## src/rtl/vector_unpack_rx_pkg.sv

```systemverilog
// vector_pkg: shared types and widths for the vector unpack receiver.
//   state_t  : receiver FSM states (IDLE, DATA, STOP)
//   WORD_W   : serial data word width (bits per frame payload)
//   NIBBLE_W : width of each decoded operand
package vector_pkg;

  localparam int WORD_W   = 8;
  localparam int NIBBLE_W = 4;

  typedef enum logic [1:0] {
    IDLE,
    DATA,
    STOP
  } state_t;

endpackage

```

## src/rtl/vector_unpack_rx_if.sv

```systemverilog
// vector_unpack_rx_if: serial line input plus decoded result bus of the
// vector unpack receiver.
//   rx_in, bit_en            : serial line and its sample strobe
//   a, b, a_and_b            : decoded operands and their bitwise AND
//   a_reduction_or,
//   b_reduction_or           : OR-reductions of the decoded operands
//   valid, frame_err, busy   : load pulse, bad-stop pulse, frame in progress
// master drives the serial line; slave is the receiver.
interface vector_unpack_rx_if;
  import vector_pkg::*;

  logic                rx_in;
  logic                bit_en;
  logic [NIBBLE_W-1:0] a;
  logic [NIBBLE_W-1:0] b;
  logic [NIBBLE_W-1:0] a_and_b;
  logic                a_reduction_or;
  logic                b_reduction_or;
  logic                valid;
  logic                frame_err;
  logic                busy;

  modport master (
    output rx_in, bit_en,
    input  a, b, a_and_b, a_reduction_or, b_reduction_or,
           valid, frame_err, busy
  );

  modport slave (
    input  rx_in, bit_en,
    output a, b, a_and_b, a_reduction_or, b_reduction_or,
           valid, frame_err, busy
  );

endinterface

```

## src/rtl/vector_unpack_rx_decode.sv

```systemverilog
// vector_decode: purely combinational decode of a received word.
// The frame carries {~a, ~b}, so both nibbles are inverted back here.
//   w              : received word
//   a, b           : decoded operands (upper / lower nibble, inverted)
//   a_and_b        : bitwise AND of a and b
//   a_reduction_or : OR of the bits of a
//   b_reduction_or : OR of the bits of b
module vector_decode
  import vector_pkg::*;
(
  input  logic [WORD_W-1:0]   w,
  output logic [NIBBLE_W-1:0] a,
  output logic [NIBBLE_W-1:0] b,
  output logic [NIBBLE_W-1:0] a_and_b,
  output logic                a_reduction_or,
  output logic                b_reduction_or
);

  assign a              = ~w[WORD_W-1 -: NIBBLE_W];
  assign b              = ~w[NIBBLE_W-1:0];
  assign a_and_b        = a & b;
  assign a_reduction_or = |a;
  assign b_reduction_or = |b;

endmodule

```

## src/rtl/vector_unpack_rx.sv

```systemverilog
// vector_unpack_rx: serial receiver for frames of 1 start bit (0),
// WORD_W data bits and 1 stop bit (1), one bit per bit_en sample.
// A good stop bit loads the decoded operands into registered outputs and
// pulses valid the cycle after; a bad stop bit pulses frame_err instead
// and leaves the outputs untouched.
//   MSB_FIRST : 1 = data bits arrive MSB first, 0 = LSB first
//   clk       : rising-edge clock
//   rst_n     : asynchronous active-low reset
//   rx_if     : slave side of vector_unpack_rx_if (line in, results out)
module vector_unpack_rx
  import vector_pkg::*;
#(
  parameter bit MSB_FIRST = 1'b1
) (
  input  logic               clk,
  input  logic               rst_n,
  vector_unpack_rx_if.slave  rx_if
);

  localparam int CNT_W = $clog2(WORD_W);

  state_t              state;
  state_t              state_next;
  logic [CNT_W-1:0]    bit_cnt;
  logic [WORD_W-1:0]   shift_w;

  logic                shift_en;
  logic                clr_cnt;
  logic                load;
  logic                bad_stop;

  logic [NIBBLE_W-1:0] dec_a;
  logic [NIBBLE_W-1:0] dec_b;
  logic [NIBBLE_W-1:0] dec_and;
  logic                dec_a_or;
  logic                dec_b_or;

  logic [NIBBLE_W-1:0] a_q;
  logic [NIBBLE_W-1:0] b_q;
  logic [NIBBLE_W-1:0] and_q;
  logic                a_or_q;
  logic                b_or_q;
  logic                valid_q;
  logic                frame_err_q;

  vector_decode u_decode (
    .w              (shift_w),
    .a              (dec_a),
    .b              (dec_b),
    .a_and_b        (dec_and),
    .a_reduction_or (dec_a_or),
    .b_reduction_or (dec_b_or)
  );

  // State register.
  always_ff @(posedge clk or negedge rst_n) begin
    if (!rst_n) begin
      state <= IDLE;
    end else begin
      state <= state_next;
    end
  end

  // Next-state and datapath controls; nothing advances without bit_en.
  always_comb begin
    state_next = state;
    shift_en   = 1'b0;
    clr_cnt    = 1'b0;
    load       = 1'b0;
    bad_stop   = 1'b0;
    case (state)
      IDLE: begin
        if (rx_if.bit_en && !rx_if.rx_in) begin
          state_next = DATA;
          clr_cnt    = 1'b1;
        end
      end
      DATA: begin
        if (rx_if.bit_en) begin
          shift_en = 1'b1;
          if (bit_cnt == CNT_W'(WORD_W - 1)) begin
            state_next = STOP;
          end
        end
      end
      STOP: begin
        if (rx_if.bit_en) begin
          state_next = IDLE;
          if (rx_if.rx_in) begin
            load = 1'b1;
          end else begin
            bad_stop = 1'b1;
          end
        end
      end
      default: begin
        state_next = IDLE;
      end
    endcase
  end

  // Bit counter and shift register. Shifting toward the MSB or LSB end
  // makes the first-received bit land at w[7] or w[0] respectively.
  always_ff @(posedge clk or negedge rst_n) begin
    if (!rst_n) begin
      bit_cnt <= '0;
      shift_w <= '0;
    end else begin
      if (clr_cnt) begin
        bit_cnt <= '0;
      end else if (shift_en) begin
        bit_cnt <= bit_cnt + 1'b1;
      end
      if (shift_en) begin
        if (MSB_FIRST) begin
          shift_w <= {shift_w[WORD_W-2:0], rx_if.rx_in};
        end else begin
          shift_w <= {rx_if.rx_in, shift_w[WORD_W-1:1]};
        end
      end
    end
  end

  // Registered results: data change only on a good stop; the pulses are
  // derived from mutually exclusive stop-bit outcomes.
  always_ff @(posedge clk or negedge rst_n) begin
    if (!rst_n) begin
      a_q         <= '0;
      b_q         <= '0;
      and_q       <= '0;
      a_or_q      <= 1'b0;
      b_or_q      <= 1'b0;
      valid_q     <= 1'b0;
      frame_err_q <= 1'b0;
    end else begin
      valid_q     <= load;
      frame_err_q <= bad_stop;
      if (load) begin
        a_q    <= dec_a;
        b_q    <= dec_b;
        and_q  <= dec_and;
        a_or_q <= dec_a_or;
        b_or_q <= dec_b_or;
      end
    end
  end

  assign rx_if.a              = a_q;
  assign rx_if.b              = b_q;
  assign rx_if.a_and_b        = and_q;
  assign rx_if.a_reduction_or = a_or_q;
  assign rx_if.b_reduction_or = b_or_q;
  assign rx_if.valid          = valid_q;
  assign rx_if.frame_err      = frame_err_q;
  assign rx_if.busy           = (state != IDLE);

endmodule

```

## src/flat_wrapper.sv

```systemverilog
// flat-port wrapper written by rule: the top's interface ports become plain ports
module vector_unpack_rx_flat import vector_pkg::*;
#(
  parameter bit MSB_FIRST = 1'b1
)
  (clk, rst_n, rx_if_rx_in, rx_if_bit_en, rx_if_a, rx_if_b, rx_if_a_and_b, rx_if_a_reduction_or, rx_if_b_reduction_or, rx_if_valid, rx_if_frame_err, rx_if_busy);
  vector_unpack_rx_if rx_if_i ();
  input  logic clk;
  input  logic rst_n;
  input wire logic [$bits(rx_if_i.rx_in)-1:0] rx_if_rx_in;
  input wire logic [$bits(rx_if_i.bit_en)-1:0] rx_if_bit_en;
  output wire logic [$bits(rx_if_i.a)-1:0] rx_if_a;
  output wire logic [$bits(rx_if_i.b)-1:0] rx_if_b;
  output wire logic [$bits(rx_if_i.a_and_b)-1:0] rx_if_a_and_b;
  output wire logic [$bits(rx_if_i.a_reduction_or)-1:0] rx_if_a_reduction_or;
  output wire logic [$bits(rx_if_i.b_reduction_or)-1:0] rx_if_b_reduction_or;
  output wire logic [$bits(rx_if_i.valid)-1:0] rx_if_valid;
  output wire logic [$bits(rx_if_i.frame_err)-1:0] rx_if_frame_err;
  output wire logic [$bits(rx_if_i.busy)-1:0] rx_if_busy;
  assign rx_if_i.rx_in = rx_if_rx_in;
  assign rx_if_i.bit_en = rx_if_bit_en;
  assign rx_if_a = rx_if_i.a;
  assign rx_if_b = rx_if_i.b;
  assign rx_if_a_and_b = rx_if_i.a_and_b;
  assign rx_if_a_reduction_or = rx_if_i.a_reduction_or;
  assign rx_if_b_reduction_or = rx_if_i.b_reduction_or;
  assign rx_if_valid = rx_if_i.valid;
  assign rx_if_frame_err = rx_if_i.frame_err;
  assign rx_if_busy = rx_if_i.busy;
  vector_unpack_rx #(.MSB_FIRST(MSB_FIRST)) u_core (.clk(clk), .rst_n(rst_n), .rx_if(rx_if_i));
endmodule
```

## config.mk

```make
export PLATFORM = ihp-sg13g2
export DESIGN_NAME = vector_unpack_rx_flat
export DESIGN_NICKNAME = d
export VERILOG_FILES = /design/src/rtl/vector_unpack_rx_pkg.sv /design/src/rtl/vector_unpack_rx_if.sv /design/src/rtl/vector_unpack_rx_decode.sv /design/src/rtl/vector_unpack_rx.sv /design/src/flat_wrapper.sv
export SDC_FILE = /design/constraint.sdc
export NUM_CORES = 1
export LEC_CHECK = 0
export BUFFER_PORTS_ARGS = -buffer_cell sg13g2_buf_2
export CAP_MARGIN = 30
export CORE_MARGIN = 20
export CORE_UTILIZATION = 51
export CTS_BUF_LIST = sg13g2_buf_4 sg13g2_buf_8
export CTS_CLUSTER_SIZE = 6
export DETAILED_ROUTE_END_ITERATION = 6
export MAX_ROUTING_LAYER = Metal4
export PLACE_DENSITY = 0.78
export SLEW_MARGIN = 20
export SYNTH_ARGS = -nofsm -noshare
export SYNTH_HDL_FRONTEND = slang
export SYNTH_SLANG_ARGS = --single-unit
```

## constraint.sdc

```tcl
create_clock -name clk -period 0.9 [get_ports clk]
set_clock_uncertainty 0.05 [all_clocks]
set_input_delay 0.18 -clock clk [delete_from_list [all_inputs] [get_ports clk]]
set_output_delay 0.18 -clock clk [all_outputs]
set_load 0.005 [all_outputs]
```

==> metrics.md, run 1 <==
| Metric | Value |
|---|---|
| GR peak layer | `Metal2` |
| DRC violations left | `0` |
| N_diodes | `0` |
| Final nets | `153` |
| Metal2 usage | `0.127` |
| Commonest non-fill, non-tap cell in the layout | `dfrbpq_1` |
| Largest cells by area after synthesis | `dfrbpq_1, mux2_1, o21ai_1` |
| Critical Path Most Common Cell | `buf_8` |
| Via density | `5.81` |
| Peak supply drop | `12700 µV` |
| MaxCap Viol Count | `0` |
| Routed Antenna Nets | `0` |
| Initial DRC count | `39` |
| DRT Pass-1 Iters | `4` |
| DP Cell Count | `134` |
| RePlAce Congestion | `0.597` |
| H-tree depth | `3` |
| WP data arrival | `0.95 ns` |
| Clk buf depth | `2` |
| Num rows | `16` |
| Fin crit period | `0.925 ns` |
| Worst path slowest cell | `dfrbpq_2` |
| Largest area contributor in the netlist | `dfrbpq_1` |
| Number of I/O pins | `21` |
| Footprint of the multi-input gates | `686 µm²` |
| Die area | `0.0113 mm²` |
| Fillcell total | `183` |
| Crit. End Element | `flop` |
| Share of cells above drive strength 1 | `0.353` |
| Vias in the first global route | `883` |
| Final Hold Fails | `0` |
| CP Class | `flop to flop` |
| Req. time, crit path | `0.92 ns` |
| Clock root buffer | `buf_4` |
| GR Util Metal3 | `0.0685` |
| Syn Nets | `105` |
| Peak Freq | `1080 MHz` |
| CP max FO | `8` |
| Share of the synthesized area in the top cell type | `0.630` |
| Critical-path cell list | `nand2b_2, or2_2, buf_8, buf_8, o21ai_1` |
| Total grt overflow | `0` |
| PnR Total Power | `3.98 mW` |
| Max Slew Vio Count | `0` |
| Fin cells | `150` |
| CTS tree | `built` |
| Initial antenna violation count | `0` |
| Synth Area per Inst | `22.3 µm²` |
| Port bufs | `20` |
| Metal4 Use GR | `0` |
| Leak | `97.8 nW` |
| Sequential Area | `0.00143 mm²` |
| RSZ-0062 raised after global routing | `yes` |
| Pin count of the biggest net entering global routing | `9` |
| Synthesis-to-finish area growth | `22.6%` |
| Final WS setup | `-0.0251 ns` |
| Inserted Clock Buffers | `9` |
| Slowest stage delay, CP | `0.19 ns` |
| Initial Util | `0.563` |
| Clock Sinks | `29` |
| Commonest cells after routing, fill and taps aside | `dfrbpq_1, buf_2, o21ai_1, buf_4, buf_1` |
| Crit start category | `flop` |
| N_taps | `0` |
| Max-fanout violation count | `0` |
| Final period utilization | `1.03` |
| Cell count after synthesis | `101` |
| Post-detail-place hpwl | `2540 µm` |
| Seq/Total Area, Yosys | `0.630` |
| DRT Wirelength | `3620 µm` |
| Worst-Margin Slew | `0.161 ns` |
| Die Ht | `107 µm` |
| Die W | `107 µm` |
| Outcome | `finished, violations left` |
| Netlist Area Pre-Place | `0.00226 mm²` |
| Clock Latency Late Sink | `0.21 ns` |
| Register bit total from synthesis | `29` |
| Clock-pin transition on the worst setup and hold timing paths | `0.04 ns` |
| Failing checks | `negative setup slack` |
| Endpoints failing setup | `8` |
| Slew HR | `0.936` |
| Area of the core | `0.00401 mm²` |
| Tightest Hold Check Type | `input port to flop` |
| Synth warn | `1` |
| First-pass GRT wire length | `5620 µm` |
| Pwr/cell area | `1440 mW/mm²` |
| Synth cell types | `20` |
| WL/cell | `24.1 µm` |
| WHS | `0.136 ns` |
| All-layer global routing usage | `0.0655` |
| Routed vias | `871` |
## power by group
part	total [mW]	internal [mW]	switching (mW)
clock network	0.675	0.375	0.301
registers	2.56	2.31	0.250
logic	0.745	0.469	0.276
## layer usage
layer   share of wire  routed length (µm)
Metal5              0                   0
Metal4          0.020                  73
Metal3           0.42                1500
Metal2           0.56                2040
## critical path: cells and delay by family (launching register included)
kind | cells | cell delay [ns]
AOI/OAI and AO/OA | 1 | 0.08
DFF | 1 | 0.19
and+or+nand+nor | 2 | 0.29
buffers and inverters | 2 | 0.17
## synthesized netlist by cell type, drive strengths merged
cell    instances
dfrbpq         29
o21ai          13
nand2          12
mux2           10
inv             6
a21o            5
buf             5
nor2b           5
nor3            4
a22oi           2
nand3           2
nand4           2
nor2            2
or2             2
a21oi           1
nand2b          1
## cell families (layout without fill, tap and decap cells)
family	count (synthesis)	count (layout)	synth area share
AND/OR/NAND/NOR	30	30	0.114
flip-flops	29	29	0.630
AO/OA/AOI/OAI	21	21	0.0941
buffers and inverters	11	60	0.0796
multiplexers	10	10	0.0821
## registers in the layout (all words and copies together), names as in the netlist, 2 cells and up
| signal | cells |
|---|---|
| u_core.rx_if.a | 4 |
| u_core.shift_w | 8 |
| u_core.rx_if.a_and_b | 4 |
| u_core.rx_if.b | 4 |
| u_core.state | 2 |
| u_core.bit_cnt | 3 |
## area by class of cell
type / instances / area share
timing repair buffer: 42 / 0.171
clock buffer: 9 / 0.0472
clock inverter: 3 / 0.00591
inverter: 6 / 0.0118
multi-input combinational: 61 / 0.248
sequential: 29 / 0.516
## final timing paths
check | slack (ns) | endpoint | startpoint | cells past startpoint
setup / recovery | -0.03 | u_core.rx_if.a[2] | u_core.state[0] | 5
setup reg to reg | -0.03 | u_core.rx_if.a[2] | u_core.state[0] | 5
hold / removal | 0.14 | u_core.rx_if.frame_err | rx_if_rx_in | 3
min in group asynchronous | 0.16 | u_core.rx_if.a[3] | rst_n | 1
max in group asynchronous | 0.40 | u_core.rx_if.a_and_b[1] | rst_n | 2
hold reg to reg | 0.23 | u_core.rx_if.a[3] | u_core.rx_if.a[3] | 2
## per-stage QoR
step | TNS (ns) | util | area (µm²) | setup slack [ns]
after floorplan | -0.0122 | - | 2260 | -0.00353
after global placement | -0.00326 | 0.611 | 2450 | -0.00326
after detailed placement | 0 | 0.611 | 2450 | 0.000167
after CTS | -0.0194 | 0.659 | 2640 | -0.0164
after global routing | -0.654 | 0.690 | 2770 | -0.0787
final | -0.125 | 0.690 | 2770 | -0.0251
## repair_timing
item                       4_1_cts  5_1_grt
setup buffers                    2        2
pin swaps                        0        2
setup endpoints to repair        1       20
hold buffers                     0        0
gates resized for setup          7       16
No activity file was read; power rests on OpenSTA's default activity.
==> run 2, diff against run 1 <==
--- a/config.mk
+++ b/config.mk
@@ -5,6 +5,7 @@
 export SDC_FILE = /design/constraint.sdc
 export NUM_CORES = 1
 export LEC_CHECK = 0
+export ABC_AREA = 1
 export BUFFER_PORTS_ARGS = -buffer_cell sg13g2_buf_2
 export CAP_MARGIN = 30
 export CORE_MARGIN = 20
==> run 2 against run 1 <==
Effect of this change: the run now ends clean; utilization down 4.7 points; clock power up 2%; register-to-register slack gained 0.05 ns; largest power group unchanged; critical path type unchanged; total power increased by 7.2%; critical endpoint is now u_core.rx_if.b[1]; synthesized area increased by 2.0%; worst hold slack worse by 0.075 ns; die area rose by 1.3%; setup slack better by 0.053 ns; highest routed layer unchanged.
==> metrics.md, run 2 <==
| Metric | Value |
|---|---|
| Via density | `5.53` |
| Largest cells by area after synthesis | `dfrbpq_1, nand2_1, nor2_1` |
| Final instance area | `0.00276 mm²` |
| Req. time, crit path | `0.94 ns` |
| Vias in the first global route | `1047` |
| Largest Register | `u_core.shift_w` |
| Tightest Hold Check Type | `input port to flop` |
| Largest family of logic cells by synthesized area | `simple AND/OR/NAND/NOR gates` |
| Compound-cell area share of the yosys netlist | `0.0394` |
| Internal | `3.25 mW` |
| Outcome | `finished clean` |
| Largest area contributor in the netlist | `dfrbpq_1` |
| Post-detail-place hpwl | `2900 µm` |
| Sequential group share of total power | `0.634` |
| Crit start category | `flop` |
| Peak supply drop | `11600 µV` |
| Peak Freq | `1150 MHz` |
| Clk buf depth | `2` |
| WL/cell | `21.6 µm` |
| Initial Util | `0.537` |
| Initial antenna violation count | `0` |
| Main synth FF type | `dfrbpq_1` |
| Clock Sinks | `29` |
| Clock Latency Late Sink | `0.21 ns` |
| RePlAce Congestion | `0.583` |
| Commonest cells after routing, fill and taps aside | `nand2_1, dfrbpq_1, buf_2, inv_1, nor2_1` |
| Largest register FFs | `8` |
| Post-synthesis simple-gate area fraction | `0.281` |
| Netlist Area Pre-Place | `0.00230 mm²` |
| Wire length on Metal2 | `2240 µm` |
| Final period utilization | `0.969` |
| Power share of the combinational group | `0.205` |
| Slew HR | `0.930` |
| Fin crit period | `0.872 ns` |
| Synth cell count leaders | `nand2_1, dfrbpq_1, inv_1` |
| CTS Hold Buffers Added | `0` |
| Endpoints failing setup | `0` |
| Die W | `107 µm` |
| Post-synthesis mux area share | `0` |
| First-pass GRT wire length | `6470 µm` |
| DRT Pass-1 Iters | `4` |
| CTS tree | `built` |
| WL Metal4 | `102 µm` |
| Sw Ratio | `0.238` |
| PnR Total Power | `4.27 mW` |
| CP max FO | `5` |
| Synth Area per Inst | `16.2 µm²` |
| Max Slew Vio Count | `0` |
| Area of the core | `0.00429 mm²` |
| Cell with the most instances after synthesis | `nand2_1` |
| MaxCap Viol Count | `0` |
| Pin count of the biggest net entering global routing | `9` |
| Inserted Clock Buffers | `9` |
| H-tree depth | `3` |
| Synth cell types | `16` |
| Clock root buffer | `buf_4` |
| Syn Nets | `146` |
| Util after Layout | `0.643` |
| Fin cells | `188` |
| Worst-Margin Slew | `0.174 ns` |
| Synth warn | `1` |
| Max-fanout violation count | `0` |
| WP data arrival | `0.92 ns` |
| N_diodes | `0` |
| DRT Wirelength | `4060 µm` |
| Num rows | `17` |
| XOR/XNOR share of the synthesized area | `0` |
| Wire length on Metal3 | `1720 µm` |
| Leak | `111 nW` |
| RSZ-0062 raised after global routing | `yes` |
| Power share of the clock group | `0.161` |
| Final nets | `191` |
| Pwr/cell area | `1550 mW/mm²` |
| Port bufs | `20` |
| Total grt overflow | `0` |
| WHS | `0.0608 ns` |
| Initial DRC count | `59` |
| N_taps | `0` |
| CP Class | `flop to flop` |
| Final Hold Fails | `0` |
| Seq/Total Area, Yosys | `0.618` |
| Routed Antenna Nets | `0` |
| Die area | `0.0115 mm²` |
| Synthesis-to-finish area growth | `19.8%` |
| Register bit total from synthesis | `29` |
| Share of cells above drive strength 1 | `0.239` |
| Routed vias | `1039` |
| Number of I/O pins | `21` |
| DRC violations left | `0` |
| Share of the synthesized area in the top cell type | `0.618` |
| DP Cell Count | `172` |
| Crit. End Element | `flop` |
| Fillcell total | `225` |
| Commonest non-fill, non-tap cell in the layout | `nand2_1` |
| Cell count after synthesis | `142` |
| Clock-pin transition on the worst setup and hold timing paths | `0.04 ns` |
| All-layer global routing usage | `0.0760` |
| Psw | `1.01 mW` |
| Area after DPL | `0.00253 mm²` |
| Die Ht | `107 µm` |
-- run 2: final cells by class --
class / count / area, µm² / area share
timing repair buffer: 38 / 354 / 0.128
inverter: 15 / 87.1 / 0.0316
clock inverter: 3 / 16.3 / 0.00592
sequential: 29 / 1420 / 0.517
clock buffer: 9 / 131 / 0.0474
multi-input combinational: 94 / 744 / 0.270
-- run 2: kinds of logic (layout without fill, tap and decap cells) --
kind of cell | count (synthesis) | after routing
buf+inv | 19 | 65
compound gates | 10 | 10
flops | 29 | 29
simple gates | 84 | 84
-- run 2: per-stage QoR --
step           setup slack [ns]  setup TNS [ns]
2_1_floorplan            0.0954               0
3_3_place_gp           -0.00803         -0.0467
3_5_place_dp           -0.00996         -0.0400
4_1_cts                 0.00601               0
5_1_grt                 -0.0295          -0.135
6_report                 0.0277               0
-- run 2: critical path: stages (launching register included) --
cell and delay, ns:
dfrbpq_2 0.21, inv_4 0.03, nand2_2 0.07, nor3_2 0.16, buf_2 0.15, nand2_1 0.05
nand2_1 0.04
-- run 2: path summary, 6_finish.rpt --
kind,slack [ns],cells after the start,start,endpoint
worst max-delay path,0.03,6,u_core.state[0],u_core.rx_if.b[1]
worst min-delay path,0.06,2,rx_if_rx_in,u_core.rx_if.frame_err
worst max register to register,0.03,6,u_core.state[0],u_core.rx_if.b[1]
worst min register to register,0.25,2,u_core.rx_if.a[2],u_core.rx_if.a[2]
max in group asynchronous,0.43,2,rst_n,u_core.shift_w[3]
min in group asynchronous,0.14,1,rst_n,u_core.rx_if.a[0]
-- run 2: repair_timing --
item,4_1_cts,5_1_grt
gates resized for setup,1,9
endpoints found under the setup margin,6,24
setup buffers,2,2
pin swaps,2,3
-- run 2: power groups by stage --
stage	Clock (mW)	Sequential [mW]	Combinational, mW
finish	0.687	2.71	0.873
detailed placement	0	2.71	0.836
CTS	0.699	2.70	0.866
global route	0.761	2.75	0.990
floorplan	0	2.66	0.472
global placement	0	2.69	0.803
-- run 2: layer usage --
| metal | global-route usage | part of all wire |
|---|---|---|
| Metal2 | 0.149 | 0.55 |
| Metal4 | 0 | 0.025 |
| Metal5 | - | 0 |
| Metal3 | 0.0781 | 0.42 |
==> run 3, diff against run 2 <==
--- a/config.mk
+++ b/config.mk
@@ -8,13 +8,17 @@
 export ABC_AREA = 1
 export BUFFER_PORTS_ARGS = -buffer_cell sg13g2_buf_2
 export CAP_MARGIN = 30
+export CELL_PAD_IN_SITES_DETAIL_PLACEMENT = 1
+export CELL_PAD_IN_SITES_GLOBAL_PLACEMENT = 2
 export CORE_MARGIN = 20
-export CORE_UTILIZATION = 51
+export CORE_UTILIZATION = 34
 export CTS_BUF_LIST = sg13g2_buf_4 sg13g2_buf_8
+export CTS_CLUSTER_DIAMETER = 80
 export CTS_CLUSTER_SIZE = 6
 export DETAILED_ROUTE_END_ITERATION = 6
 export MAX_ROUTING_LAYER = Metal4
-export PLACE_DENSITY = 0.78
+export PLACE_DENSITY_LB_ADDON = 0.1
+export RECOVER_POWER = 50
 export SLEW_MARGIN = 20
 export SYNTH_ARGS = -nofsm -noshare
 export SYNTH_HDL_FRONTEND = slang
==> run 3 against run 2 <==
Effect of this change: cell count is 1.1% lower; non-clock buffer count decreased by 2; maximum frequency up 1.8%; highest routed layer unchanged; critical endpoint is now rx_if_busy; combinational power shrank 0.7%.
==> metrics.md, run 3 (synthesized netlist as in run 2, its figures left out) <==
| Metric | Value |
|---|---|
| Die W | `122 µm` |
| Setup crit end | `rx_if_busy` |
| WP buf/inv | `2` |
| Worst path slowest cell | `dfrbpq_2` |
| Routed Antenna Nets | `0` |
| Inserted Clock Buffers | `9` |
| Total grt overflow | `0` |
| Final period utilization | `0.953` |
| RSZ-0062 raised after global routing | `yes` |
| Crit start category | `flop` |
| Reg2Reg Depth | `6` |
| Die area | `0.0149 mm²` |
| Vias in the first global route | `1162` |
| Area of the core | `0.00652 mm²` |
| Via density | `5.31` |
| N_taps | `0` |
| Initial Util | `0.353` |
| Slowest stage delay, CP | `0.21 ns` |
| Reg2Reg Setup Slack | `0.06 ns` |
| CP top delay family | `flip-flops` |
| Largest register FFs | `8` |
| Fin cells | `186` |
| Util after Layout | `0.421` |
| CP max FO | `4` |
| DRT Wirelength | `4160 µm` |
| Req. time, crit path | `0.67 ns` |
| Peak Freq | `1170 MHz` |
| Num rows | `21` |
| Clock-pin transition on the worst setup and hold timing paths | `0.04 ns` |
| R2r endpoint | `u_core.rx_if.a[1]` |
| Routed vias | `987` |
| Commonest cells after routing, fill and taps aside | `nand2_1, dfrbpq_1, buf_2, inv_1, buf_4` |
| Psw | `980 µW` |
| Initial DRC count | `22` |
| Tightest Hold Check Type | `input port to flop` |
| Power share of the combinational group | `0.205` |
| Total Neg Setup Slack | `0 ns` |
| Worst reg2reg path startpoint | `u_core.state[0]` |
| Crit. End Element | `output port` |
| H-tree depth | `3` |
| Max-fanout violation count | `0` |
| Worst-Margin Slew | `0.218 ns` |
| Clock root buffer | `buf_4` |
| First-pass GRT wire length | `6990 µm` |
| Clock Sinks | `29` |
| N_diodes | `0` |
| Final instance area | `0.00275 mm²` |
| DRT Pass-1 Iters | `4` |
| Critical-path cell list | `nor2_1, inv_1, buf_2` |
| Pin count of the biggest net entering global routing | `9` |
| Final Hold Fails | `0` |
| Outcome | `finished clean` |
| Pwr/cell area | `1540 mW/mm²` |
| Area after DPL | `0.00255 mm²` |
| MaxCap Viol Count | `0` |
| RePlAce Congestion | `0.590` |
| Port bufs | `20` |
| WL/cell | `22.4 µm` |
| Clock Latency Late Sink | `0.21 ns` |
| All-layer global routing usage | `0.0616` |
| DRC violations left | `0` |
| WHS | `0.0568 ns` |
| Leak | `231 nW` |
| Sequential group share of total power | `0.635` |
| Largest Register | `u_core.shift_w` |
| Clk buf depth | `2` |
| Power share of the clock group | `0.161` |
| CTS tree | `built` |
| Endpoints failing setup | `0` |
| Commonest non-fill, non-tap cell in the layout | `nand2_1` |
| Final nets | `189` |
| Sw Ratio | `0.231` |
| Max Slew Vio Count | `0` |
| Share of cells above drive strength 1 | `0.237` |
| Worst setup path start | `u_core.state[0]` |
| DP Cell Count | `172` |
| WP data arrival | `0.63 ns` |
| Internal | `3.25 mW` |
| Cell depth of the worst setup path | `3` |
| Fin crit period | `0.857 ns` |
| Die Ht | `122 µm` |
| Synthesis-to-finish area growth | `19.3%` |
| Peak supply drop | `5600 µV` |
| Slew HR | `0.913` |
| Number of I/O pins | `21` |
| Initial antenna violation count | `0` |
| CP Class | `flop to output port` |
| Post-detail-place hpwl | `3170 µm` |
## run 3: repair_timing
action                     CTS  global route
setup endpoints to repair    6            19
hold buffers                 0             0
pin swaps                    1             1
resized for setup            1             8
setup buffers                1             1
## run 3: how the worst min path moves through the flow
stage / depth (start not counted) / slack (ns) / startpoint / to
CTS: 2 / 0.05 / rx_if_rx_in / u_core.rx_if.frame_err
floorplan: 1 / 0.19 / rx_if_rx_in / u_core.rx_if.frame_err
detailed placement: 2 / 0.23 / u_core.rx_if.a[2] / u_core.rx_if.a[2]
finish: 2 / 0.06 / rx_if_rx_in / u_core.rx_if.frame_err
global route: 2 / 0.04 / rx_if_rx_in / u_core.rx_if.frame_err
global placement: 2 / 0.23 / u_core.rx_if.a_and_b[2] / u_core.rx_if.a_and_b[2]
## run 3: worst reg2reg max path: cells and delay by family (launching register included)
kind / cells / stage delay (ns)
flip-flops: 1 / 0.21
AND/OR/NAND/NOR: 4 / 0.30
buffers and inverters: 2 / 0.18
## run 3: routing by layer
| metal | global-route usage | wire (µm) | up-vias |
|---|---|---|---|
| Metal1 | - | - | 550 |
| Metal3 | 0.0757 | 2010 | 2 |
| Metal5 | - | 0 | - |
| Metal4 | 0 | 6 | 0 |
| Metal2 | 0.105 | 2150 | 435 |
## run 3: metrics by stage
stage / setup slack (ns) / power, mW
finish: 0.0427 / 4.24
global route: -0.0311 / 4.54
CTS: 0.0198 / 4.29
detailed placement: -0.0478 / 3.56
global placement: 0.0133 / 3.53
floorplan: 0.0954 / 3.13
## run 3: final cells by class
type / count / area (µm²)
clock buffer: 9 / 131
multi-input combinational: 94 / 751
clock inverter: 3 / 16.3
timing repair buffer: 36 / 336
fill: 474 / 3770
sequential: 29 / 1420
inverter: 15 / 87.1
## run 3: power groups by stage
stage	logic, mW	clock network (mW)	registers (mW)
after floorplan	0.472	0	2.66
after global placement	0.837	0	2.70
after detailed placement	0.853	0	2.71
after CTS	0.877	0.716	2.70
after global routing	1.02	0.779	2.74
final	0.867	0.681	2.69
